===== src/rtl/seq_detector_param_if.sv =====
// Bus for the serial pattern detector: qualified serial input and controls
// toward the detector, registered match status back from it.
interface seq_detector_param_if #(
    parameter int ST_W  = 2,
    parameter int CNT_W = 8
);
    logic             din_valid;
    logic             din;
    logic             overlap_en;
    logic             clear;
    logic             match;
    logic [ST_W-1:0]  state_o;
    logic [CNT_W-1:0] match_cnt;
    logic             cnt_sat;

    modport master (
        output din_valid, din, overlap_en, clear,
        input  match, state_o, match_cnt, cnt_sat
    );

    modport slave (
        input  din_valid, din, overlap_en, clear,
        output match, state_o, match_cnt, cnt_sat
    );
endinterface


===== src/rtl/seq_detector_param.sv =====
// Parametrised serial pattern detector with an elaboration-time KMP fallback
// table, runtime overlap mode and a saturating match counter.
module seq_detector_param #(
    parameter int                 PAT_LEN = 4,
    parameter logic [PAT_LEN-1:0] PATTERN = 4'b1011,
    parameter int                 CNT_W   = 8,
    parameter int                 ST_W    = $clog2(PAT_LEN)
) (
    input  logic                clk,
    input  logic                rst,
    seq_detector_param_if.slave bus
);

    // Table is indexed by {state, bit}; unreachable state codes fall back to S_0.
    localparam int               TBL_N    = 2 << ST_W;
    localparam logic [ST_W-1:0]  LAST_ST  = ST_W'(PAT_LEN - 1);
    localparam logic             LAST_BIT = PATTERN[0];

    if (PAT_LEN < 2 || PAT_LEN > 16) begin : g_bad_pat_len
        $error("seq_detector_param: PAT_LEN must be in 2..16");
    end
    if (CNT_W < 1) begin : g_bad_cnt_w
        $error("seq_detector_param: CNT_W must be at least 1");
    end

    // Longest suffix of (prefix_k, b) that is a pattern prefix, capped below PAT_LEN.
    function automatic logic [TBL_N*ST_W-1:0] build_next_tbl();
        logic [TBL_N*ST_W-1:0] tbl;
        logic [PAT_LEN-1:0]    seq;
        int                    best;
        logic                  hit;
        tbl = '0;
        for (int k = 0; k < PAT_LEN; k++) begin
            for (int b = 0; b < 2; b++) begin
                seq = '0;
                for (int j = 0; j < k; j++) begin
                    seq[j] = PATTERN[PAT_LEN-1-j];
                end
                seq[k] = b[0];
                best = 0;
                for (int len = 1; (len <= k + 1) && (len < PAT_LEN); len++) begin
                    hit = 1'b1;
                    for (int m = 0; m < len; m++) begin
                        if (seq[k+1-len+m] != PATTERN[PAT_LEN-1-m]) begin
                            hit = 1'b0;
                        end
                    end
                    if (hit) begin
                        best = len;
                    end
                end
                tbl[(2*k+b)*ST_W +: ST_W] = best[ST_W-1:0];
            end
        end
        return tbl;
    endfunction

    localparam logic [TBL_N*ST_W-1:0] NEXT_TBL = build_next_tbl();

    logic [ST_W-1:0]  state_q, state_d;
    logic             match_q, match_d;
    logic [CNT_W-1:0] cnt_q,   cnt_d;
    logic             sat_q,   sat_d;
    logic [ST_W:0]    idx_s;
    logic [ST_W-1:0]  nxt_s;
    logic             hit_s;

    // Next-state, match pulse and counter update for one clock.
    always_comb begin
        idx_s   = {state_q, bus.din};
        nxt_s   = NEXT_TBL[int'(idx_s)*ST_W +: ST_W];
        hit_s   = (state_q == LAST_ST) && (bus.din == LAST_BIT);
        state_d = state_q;
        match_d = 1'b0;
        cnt_d   = cnt_q;
        if (bus.clear) begin
            state_d = '0;
            cnt_d   = '0;
        end else if (bus.din_valid) begin
            if (hit_s) begin
                match_d = 1'b1;
                state_d = bus.overlap_en ? nxt_s : '0;
                cnt_d   = sat_q ? cnt_q : cnt_q + CNT_W'(1);
            end else begin
                state_d = nxt_s;
            end
        end else begin
            state_d = state_q;
        end
        sat_d = &cnt_d;
    end

    // State and status registers.
    always_ff @(posedge clk or posedge rst) begin
        if (rst) begin
            state_q <= '0;
            match_q <= 1'b0;
            cnt_q   <= '0;
            sat_q   <= 1'b0;
        end else begin
            state_q <= state_d;
            match_q <= match_d;
            cnt_q   <= cnt_d;
            sat_q   <= sat_d;
        end
    end

    assign bus.state_o   = state_q;
    assign bus.match     = match_q;
    assign bus.match_cnt = cnt_q;
    assign bus.cnt_sat   = sat_q;

endmodule


===== src/flat_wrapper.sv =====
// flat-port wrapper written by rule: the top's interface ports become plain ports
module seq_detector_param_flat 
#(
    parameter int                 PAT_LEN = 4,
    parameter logic [PAT_LEN-1:0] PATTERN = 4'b1011,
    parameter int                 CNT_W   = 8,
    parameter int                 ST_W    = $clog2(PAT_LEN)
)
  (clk, rst, bus_din_valid, bus_din, bus_overlap_en, bus_clear, bus_match, bus_state_o, bus_match_cnt, bus_cnt_sat);
  seq_detector_param_if #(.ST_W(ST_W), .CNT_W(CNT_W)) bus_i ();
  input  logic clk;
  input  logic rst;
  input wire logic [$bits(bus_i.din_valid)-1:0] bus_din_valid;
  input wire logic [$bits(bus_i.din)-1:0] bus_din;
  input wire logic [$bits(bus_i.overlap_en)-1:0] bus_overlap_en;
  input wire logic [$bits(bus_i.clear)-1:0] bus_clear;
  output wire logic [$bits(bus_i.match)-1:0] bus_match;
  output wire logic [$bits(bus_i.state_o)-1:0] bus_state_o;
  output wire logic [$bits(bus_i.match_cnt)-1:0] bus_match_cnt;
  output wire logic [$bits(bus_i.cnt_sat)-1:0] bus_cnt_sat;
  assign bus_i.din_valid = bus_din_valid;
  assign bus_i.din = bus_din;
  assign bus_i.overlap_en = bus_overlap_en;
  assign bus_i.clear = bus_clear;
  assign bus_match = bus_i.match;
  assign bus_state_o = bus_i.state_o;
  assign bus_match_cnt = bus_i.match_cnt;
  assign bus_cnt_sat = bus_i.cnt_sat;
  seq_detector_param #(.PAT_LEN(PAT_LEN), .PATTERN(PATTERN), .CNT_W(CNT_W), .ST_W(ST_W)) u_core (.clk(clk), .rst(rst), .bus(bus_i));
endmodule

===== config.mk =====
export PLATFORM = asap7
export DESIGN_NAME = seq_detector_param_flat
export DESIGN_NICKNAME = d
export VERILOG_FILES = /design/src/rtl/seq_detector_param_if.sv /design/src/rtl/seq_detector_param.sv /design/src/flat_wrapper.sv
export SDC_FILE = /design/constraint.sdc
export NUM_CORES = 1
export LEC_CHECK = 0
export BUFFER_PORTS_ARGS = -buffer_cell BUFx2_ASAP7_75t_R
export CELL_PAD_IN_SITES_DETAIL_PLACEMENT = 0
export CELL_PAD_IN_SITES_GLOBAL_PLACEMENT = 2
export CORE_MARGIN = 2.5
export CORE_UTILIZATION = 36
export CORNER = BC
export CTS_CLUSTER_DIAMETER = 8
export DETAILED_ROUTE_END_ITERATION = 8
export PLACE_DENSITY_LB_ADDON = 0.08
export SYNTH_ARGS = -nofsm -noshare
export SYNTH_HDL_FRONTEND = slang
export SYNTH_SLANG_ARGS = --single-unit

===== constraint.sdc =====
# times in ps, capacitances in fF
create_clock -name clk -period 450 [get_ports clk]
set_input_delay 22.5 -clock clk [delete_from_list [all_inputs] [get_ports clk]]
set_output_delay 22.5 -clock clk [all_outputs]
set_load 2 [all_outputs]

# After elaboration in Yosys (flattened, before gate mapping)
# Index checks and enable logic that the tools add are counted.
# op_classes
reduce_logical	3
n_addsub	1
muxes	11
shift	1
eq_ne	1
# ops
op	n
$mux 8	4
$shiftx 16x5->2 const A	1
$add 8x1->8 const B	1
$mux 2	4
$reduce_and 8->1	1
$mux 1	3
$eq 2x2->1 const B	1
$reduce_bool 2->1	1
$logic_and 1x1->1	1
# word_totals
inputBits	6
wordCells	21
output_inout_bits	12
regBits	12

# Logic depth before layout (Yosys ltp)
# Gate-level depths: netlist of run 1.
# logic_depth
ltp_word	6
depth_mapped	5
ltp_nobuf	4

# Least setup slack after synthesis of run 1
# Ideal clock, no wire load.
# synth_path
kind	register -> register
from	register u_core.state_q[0], in the netlist u_core.bus.state_o[0]
to	register u_core.cnt_q[4], in the netlist u_core.bus.match_cnt[4]
period_less_slack_ps	167.3
setup_time_ps	5.0
arrival_ps	162.3
setup_slack_ps	282.7
stages_incl_launch_ff	6
required_ps	445.0
path_cell_list	DFFASRHQNx1 -> OR2x2 -> OR5x1 -> BUFx3 -> OR4x1 -> AND3x2
# synth_via
elab_chain_len	5
# synth_lines
item	line_no	text
from (decl)	seq_detector_param.sv:60	logic [ST_W-1:0] state_q, state_d;
from (signal assigned)	seq_detector_param.sv:101	state_q <= state_d;
$eq 2x2->1	seq_detector_param.sv:72	hit_s = (state_q == LAST_ST) && (bus.din == LAST_BIT);
$logic_and 1x1->1	seq_detector_param.sv:72	
$mux 8	seq_detector_param.sv:80	if (hit_s) begin
$mux 8	seq_detector_param.sv:79	end else if (bus.din_valid) begin
$mux 8	seq_detector_param.sv:76	if (bus.clear) begin
net u_core.cnt_d[4]	seq_detector_param.sv:62	logic [CNT_W-1:0] cnt_q, cnt_d;
to (signal assigned)	seq_detector_param.sv:103	cnt_q <= cnt_d;
to (decl)	seq_detector_param.sv:62	
# The timed path passes the listed nets, and every way through them passes these cells.
# A chain may end at the register's enable or synchronous reset.

# Worst setup path in the final report of run 1
# Same ends and word-level chain as after synthesis.

==> reports/qor.csv, run 1 <==
stage,metric,value,unit
logic_synthesis,ys_types,22,
finish,fin_util,0.516,
timing,rsz0062_at_grt,no,
clock_tree,cts_tree,done,
clock_tree,clk_pin_slew,18,ps
route,drt-initial-drc-count,4,
power_and_ir_drop,p_leak,0.00588,uW
global_route,m3_usage,0.0484,
finish,final_cell_mix,"BUFx2 (21), INVx1 (18), DFFASRHQNx1 (12), TIEHIx1 (12), OR3x1 (8)",
logic_synthesis,synth_area_leaders,"DFFASRHQNx1 (46%), INVx1 (8.0%), OR3x1 (7.1%)",
timing,fin_crit,176,ps
timing,setup_viol,0,
power_and_ir_drop,power.density,4840,nW/um^2
logic_synthesis,synthAdderAreaFrac,0,
die,std_cell_rows,18,
clock_tree,cts_buffer_depth,2,
logic_synthesis,ys_ff_latch,12,
route,wl_per_cell,1.54,um
finish,seqCellArea,4.55,um^2
logic_synthesis,synth_top_area_frac,0.462,
clock_tree,h-tree-depth,1,
die,fp.coreArea,25.2,um^2
global_route,grt_usage,0.0264,
worst_setup_path,cp-end-kind,register,
logic_synthesis,seq_area_frac_synth,0.462,
placement,placement.io_buffers,17,
worst_setup_path,slowest_delay,58,ps
clock_tree,cts_setup_buffers,0,
logic_synthesis,syn_area,9.84,um^2
clock_tree,clock_latency,31,ps
route,via_per_inst,5.09,
power_and_ir_drop,max-vdd-ir-drop,1610,uV
logic_synthesis,synth.avg_cell_area,0.135,um^2
logic_synthesis,synth_warnings,1,
placement,gp_congestion,0.469,
logic_synthesis,yosysTopAreaCell,DFFASRHQNx1,
finish,finalNetCount,112,
die,die_area,105,um^2
die,ioPinCount,18,
logic_synthesis,synth_comb_area_leader,simple AND/OR/NAND/NOR gates,
placement,dp_hpwl,174,um
clock_tree,cts_sinks,12,
timing,whs,5.66,ps
timing,final-hold-violation-count,0,
die,die_w,10.2,um
timing,period_share,0.390,
global_route,grt_pass1_wl,339,um
finish,syn_to_final_growth,32.0,%
global_route,use_m2,0.0532,
route,first_pass_iters,2,
logic_synthesis,synth-xor-area-share,0.0504,
logic_synthesis,synthSimpleGateAreaFrac,0.270,
clock_tree,root_buffer,BUFx2,
flow_run,cap_violations,0,
global_route,busiest_layer,M2,
global_route,overflow,0,
worst_setup_path,cpMaxStageDelayCell,DFFASRHQNx1,
timing,max_freq,5.70,GHz
route,drcViolationCount,0,
outcome,status,"complete, no violations",
finish,antenna_cells,0,
timing,skew,2.24,ps
worst_setup_path,cp.arrival,204,ps
timing,tns,0,ps
route,vias,718,
worst_setup_path,cp_max_fo,7,
die,die_height,10.2,um
route,ant_nets,0,
timing,slew_headroom,0.770,
finish,multi_input_area,4.37,um^2
worst_setup_path,worstPathCellList,OR2x2 -> OR5x1 -> OR4x1 -> AND3x2,
timing,finalMaxSlewViolations,0,
finish,layout_commonest_cell,BUFx2,
global_route,grt_max_degree,13,
worst_setup_path,crit_type,reg -> reg,
worst_setup_path,crit_required,478,ps
clock_tree,numCtsBuffers,3,
die,initial_core_util,0.391,
finish,fillers,158,
logic_synthesis,postSynthCellCount,73,
global_route,grt_pass1_vias,693,
worst_setup_path,worstSetupStartpointType,register,
global_route,grtUsagem4,0.0143,
logic_synthesis,synth_compound_area_frac,0.124,
timing,worstMarginPinSlew,73.6,ps
hold_path,hold_class,in -> async,
finish,final_layout_size_suffix_gt1_frac,0.314,
route,routed_wl,217,um
## through the flow
| step | area [um^2] | power (uW) | std cells | setup WS, ps |
|---|---|---|---|---|
| after global routing | 13.0 | 65.2 | 141 | 270 |
| final | 13.0 | 62.9 | 141 | 274 |
| after CTS | 13.0 | 63.4 | 141 | 274 |
| after global placement | 12.5 | 30.2 | 136 | 278 |
| after detailed placement | 12.5 | 30.2 | 136 | 276 |
| after floorplan | 10.3 | 27.7 | 84 | 283 |
## critical path: cells and delay by family (launching register included)
| kind | cells | cell delay, ps |
|---|---|---|
| flops | 1 | 58 |
| simple gates | 4 | 115 |
## cell type report
class,count,area share
sequential,12,0.350
clock buffer,4,0.0303
multi-input combinational,41,0.337
inverter,18,0.0606
timing repair buffer,18,0.101
tie,12,0.0404
tap,36,0.0808
## what timing repair did
action,4_1_cts,5_1_grt
endpoints found under the hold margin,1,0
resized for setup,0,0
hold buffers,1,0
## per-layer routing
layer  wire, um  vias to the layer above
M1            -                      288
M3           95                       36
M5           15                        0
M2           84                      379
M4           21                       15
M6            0                        0
M7            0                        -
## final timing paths
path                                    startpoint  cells after the start                       to  slack (ps)
min in group clk                         bus_clear                      3    u_core.bus.state_o[1]          10
hold reg to reg            u_core.bus.match_cnt[7]                      2  u_core.bus.match_cnt[7]          54
max in group asynchronous                      rst                      2    u_core.bus.state_o[0]         430
hold / removal                                 rst                      2  u_core.bus.match_cnt[5]           6
setup / recovery             u_core.bus.state_o[0]                      4  u_core.bus.match_cnt[4]         274
setup reg to reg             u_core.bus.state_o[0]                      4  u_core.bus.match_cnt[4]         274
## synth_stat cells
library cell	number
BUFx3	1
OR5x1	1
OR2x2	1
AND2x2	3
AND5x2	1
AND3x1	5
NAND2x1	2
XNOR2x1	1
AO31x2	1
AO21x1	6
INVx1	18
NOR2x1	2
TIEHIx1	1
OA211x2	2
AND3x2	1
XNOR2x2	2
AOI21x1	1
OR4x1	2
OAI21x1	1
AND4x1	1
DFFASRHQNx1	12
OR3x1	8
## logic make-up after synthesis
family,count (synthesis)
AO/OA/AOI/OAI,11
buffers and inverters,19
flip-flops,12
XOR/XNOR,3
other,1
AND/OR/NAND/NOR,27
## report_power, final
part / switching [uW] / leakage [uW] / internal (uW)
Sequential: 0.608 / 0.00120 / 22.6
Clock: 14.3 / 0.000283 / 18.9
Combinational: 4.27 / 0.00440 / 2.24
Total: 19.1 / 0.00588 / 43.7
## sequential cells by signal, summed over array words and instances (netlist names)
signal	count
u_core.bus.state_o	2
u_core.bus.match	1
u_core.bus.match_cnt	8
u_core.bus.cnt_sat	1
Note: power is estimated with default switching activity, not from simulation.
==> run 2: changes to the inputs <==
- CORE_UTILIZATION: 36 -> 30
- clock period: 450 -> 140 ps (I/O delays scaled with it)
==> run 2 against run 1 <==
  * Core utilization down 3.0 points
  * Fmax up 10%
  * The flow now finishes with violations (setup timing)
  * Critical path type unchanged
  * Via count up 12%
  * Critical endpoint is now u_core.bus.match_cnt[2]
  * Sequential share of layout area down 4.4 points
  * Routed wire length up 9.2%
  * Clock power rose to 3.2 times the previous value
  * Non-clock buffer count up 19
  * Final cell count up 16%
  * Critical path depth up 1
  * Design area up 14%
  * First-iteration DRC count rose to 4.5 times the previous value
==> reports/qor.csv, run 2 (synthesized netlist as in run 1, its figures left out) <==
stage,metric,value,unit
worst_setup_path,crit_family,simple AND/OR/NAND/NOR gates,
route,via_per_inst,4.90,
route,wl_per_cell,1.45,um
worst_setup_path,crit_required,158,ps
global_route,overflow,0,
worst_setup_path,worstSetupStartpointType,register,
timing,whs,1.71,ps
worst_setup_path,crit_type,reg -> reg,
hold_path,hold_class,in -> async,
worst_setup_path,worstPathCellList,BUFx3 -> NOR2x2 -> AND5x2 -> XNOR2x2 -> AND2x2,
timing,skew,1.68,ps
clock_tree,cts_buffer_depth,2,
timing,period_share,1.14,
worst_setup_path,critPathCapture,u_core.bus.match_cnt[2],
route,vias,804,
timing,rsz0062_at_grt,yes,
die,std_cell_rows,20,
finish,largest_reg_flops,8,
outcome,failed_checks,setup timing,
route,ant_nets,0,
power_and_ir_drop,power.density,14100,nW/um^2
timing,final-hold-violation-count,0,
global_route,grt_pass1_vias,820,
die,fp.coreArea,30.6,um^2
finish,syn_to_final_growth,51.1,%
route,drt-initial-drc-count,18,
power_and_ir_drop,p_leak,0.00834,uW
worst_setup_path,cp.arrival,177,ps
route,drcViolationCount,0,
timing,max_freq,6.29,GHz
finish,layout_commonest_cell,BUFx2,
timing,fin_ws,-18.9,ps
worst_setup_path,slowest_delay,47,ps
clock_tree,cts_tree,done,
worst_setup_path,cp_num_buf_inv,1,
timing,fin_crit,159,ps
worst_setup_path,cp-startpoint,u_core.bus.state_o[0],
placement,place_ws,-28.2,ps
die,ioPinCount,18,
power_and_ir_drop,seq_power_share,0.351,
global_route,grt_pass1_wl,387,um
route,first_pass_iters,3,
power_and_ir_drop,power.share.clock,0.505,
clock_tree,h-tree-depth,1,
timing,setup_viol,8,
worst_setup_path,reg2reg_to,u_core.bus.match_cnt[2],
clock_tree,root_buffer,BUFx2,
clock_tree,cts_sinks,12,
power_and_ir_drop,total_power,209,uW
global_route,grt_max_degree,13,
worst_setup_path,cp_max_fo,6,
die,die_w,10.7,um
clock_tree,clk_pin_slew,17,ps
power_and_ir_drop,switchingPower,62.7,uW
power_and_ir_drop,intPower,147,uW
placement,dp_hpwl,188,um
worst_setup_path,cpMaxStageDelayCell,DFFASRHQNx1,
timing,slew_headroom,0.767,
finish,antenna_cells,0,
finish,finalNetCount,131,
die,die_height,10.7,um
timing,finalMaxSlewViolations,0,
placement,placement.io_buffers,17,
clock_tree,clock_latency,30,ps
die,initial_core_util,0.321,
worst_setup_path,rr_worst_depth,5,
worst_setup_path,cp-end-kind,register,
route,routed_wl,237,um
power_and_ir_drop,p_comb_frac,0.144,
global_route,grt_usage,0.0269,
finish,final_layout_size_suffix_gt1_frac,0.435,
finish,final_cell_mix,"BUFx2 (23), INVx1 (18), BUFx3 (16), DFFASRHQNx1 (12), TIEHIx1 (12)",
flow_run,cap_violations,0,
timing,tns,-120,ps
worst_setup_path,r2r_slack,-19,ps
power_and_ir_drop,switching_share,0.300,
placement,gp_congestion,0.452,
outcome,status,"complete, but fails checks",
worst_setup_path,r2r_start,u_core.bus.state_o[0],
die,die_area,115,um^2
clock_tree,numCtsBuffers,3,
power_and_ir_drop,max-vdd-ir-drop,7390,uV
worst_setup_path,path_depth,5,
timing,worstMarginPinSlew,74.6,ps
## run 2: changes by cell type in the layout (fill, tap and decap cells not counted)
cell / delta
BUFx3: +16
BUFx2: +2
BUFx6f: +1
NOR2x1: -1
NOR2x2: +1
OR5x1: -1
OR5x2: +1
## run 2: area by class of cell
type | instances | area, um^2
sequential | 12 | 4.55
tie | 12 | 0.525
fill | 178 | 15.7
timing repair buffer | 37 | 3.00
tap | 40 | 1.17
multi-input combinational | 41 | 4.45
clock buffer | 4 | 0.394
inverter | 18 | 0.787
## run 2: per-layer routing
layer | track usage | routed length [um] | share of wire | vias to the layer above
M1 | - | - | - | 326
M2 | 0.0536 | 87 | 0.37 | 429
M3 | 0.0521 | 115 | 0.49 | 34
M4 | 0.0132 | 18 | 0.076 | 15
M5 | 0.0130 | 16 | 0.068 | 0
M6 | 0 | 0 | 0 | 0
M7 | 0 | 0 | 0 | -
## run 2: worst min path at each step
stage,startpoint,to,slack (ps),depth (start not counted)
2_1_floorplan,bus_clear,u_core.bus.state_o[1],1,1
3_3_place_gp,bus_clear,u_core.bus.state_o[1],18,2
3_5_place_dp,bus_clear,u_core.bus.state_o[1],18,2
4_1_cts,bus_din_valid,u_core.bus.match,1,4
5_1_grt,bus_din_valid,u_core.bus.match,4,4
6_report,rst,u_core.bus.match,2,3
## run 2: timing repair
action,4_1_cts,5_1_grt
pin swaps,6,4
endpoints found under the setup margin,9,10
setup buffers,3,0
resized for setup,2,1
cloned,0,0
hold endpoints to repair,14,0
hold buffers,3,0
## run 2: worst reg2reg max path: cells and delay by family (launching register included)
| kind | cells | stage delay [ps] |
|---|---|---|
| xor+xnor | 1 | 26 |
| buf+inv | 1 | 19 |
| simple gates | 3 | 54 |
| flops | 1 | 47 |
## run 2: power by group through the flow
stage	clock network, uW	registers (uW)	logic (uW)
detailed placement	0	75.9	25.2
global placement	0	75.8	25.0
floorplan	0	76.5	12.6
CTS	107	73.4	29.9
global route	111	73.4	32.3
finish	106	73.4	30.1
## run 2: stage by stage
| stage | instances | utilization | instance area (um^2) |
|---|---|---|---|
| after floorplan | 84 | - | 10.3 |
| after global placement | 154 | 0.453 | 13.9 |
| after detailed placement | 154 | 0.453 | 13.9 |
| after CTS | 164 | 0.484 | 14.8 |
| after global routing | 164 | 0.486 | 14.9 |
| final | 164 | 0.486 | 14.9 |
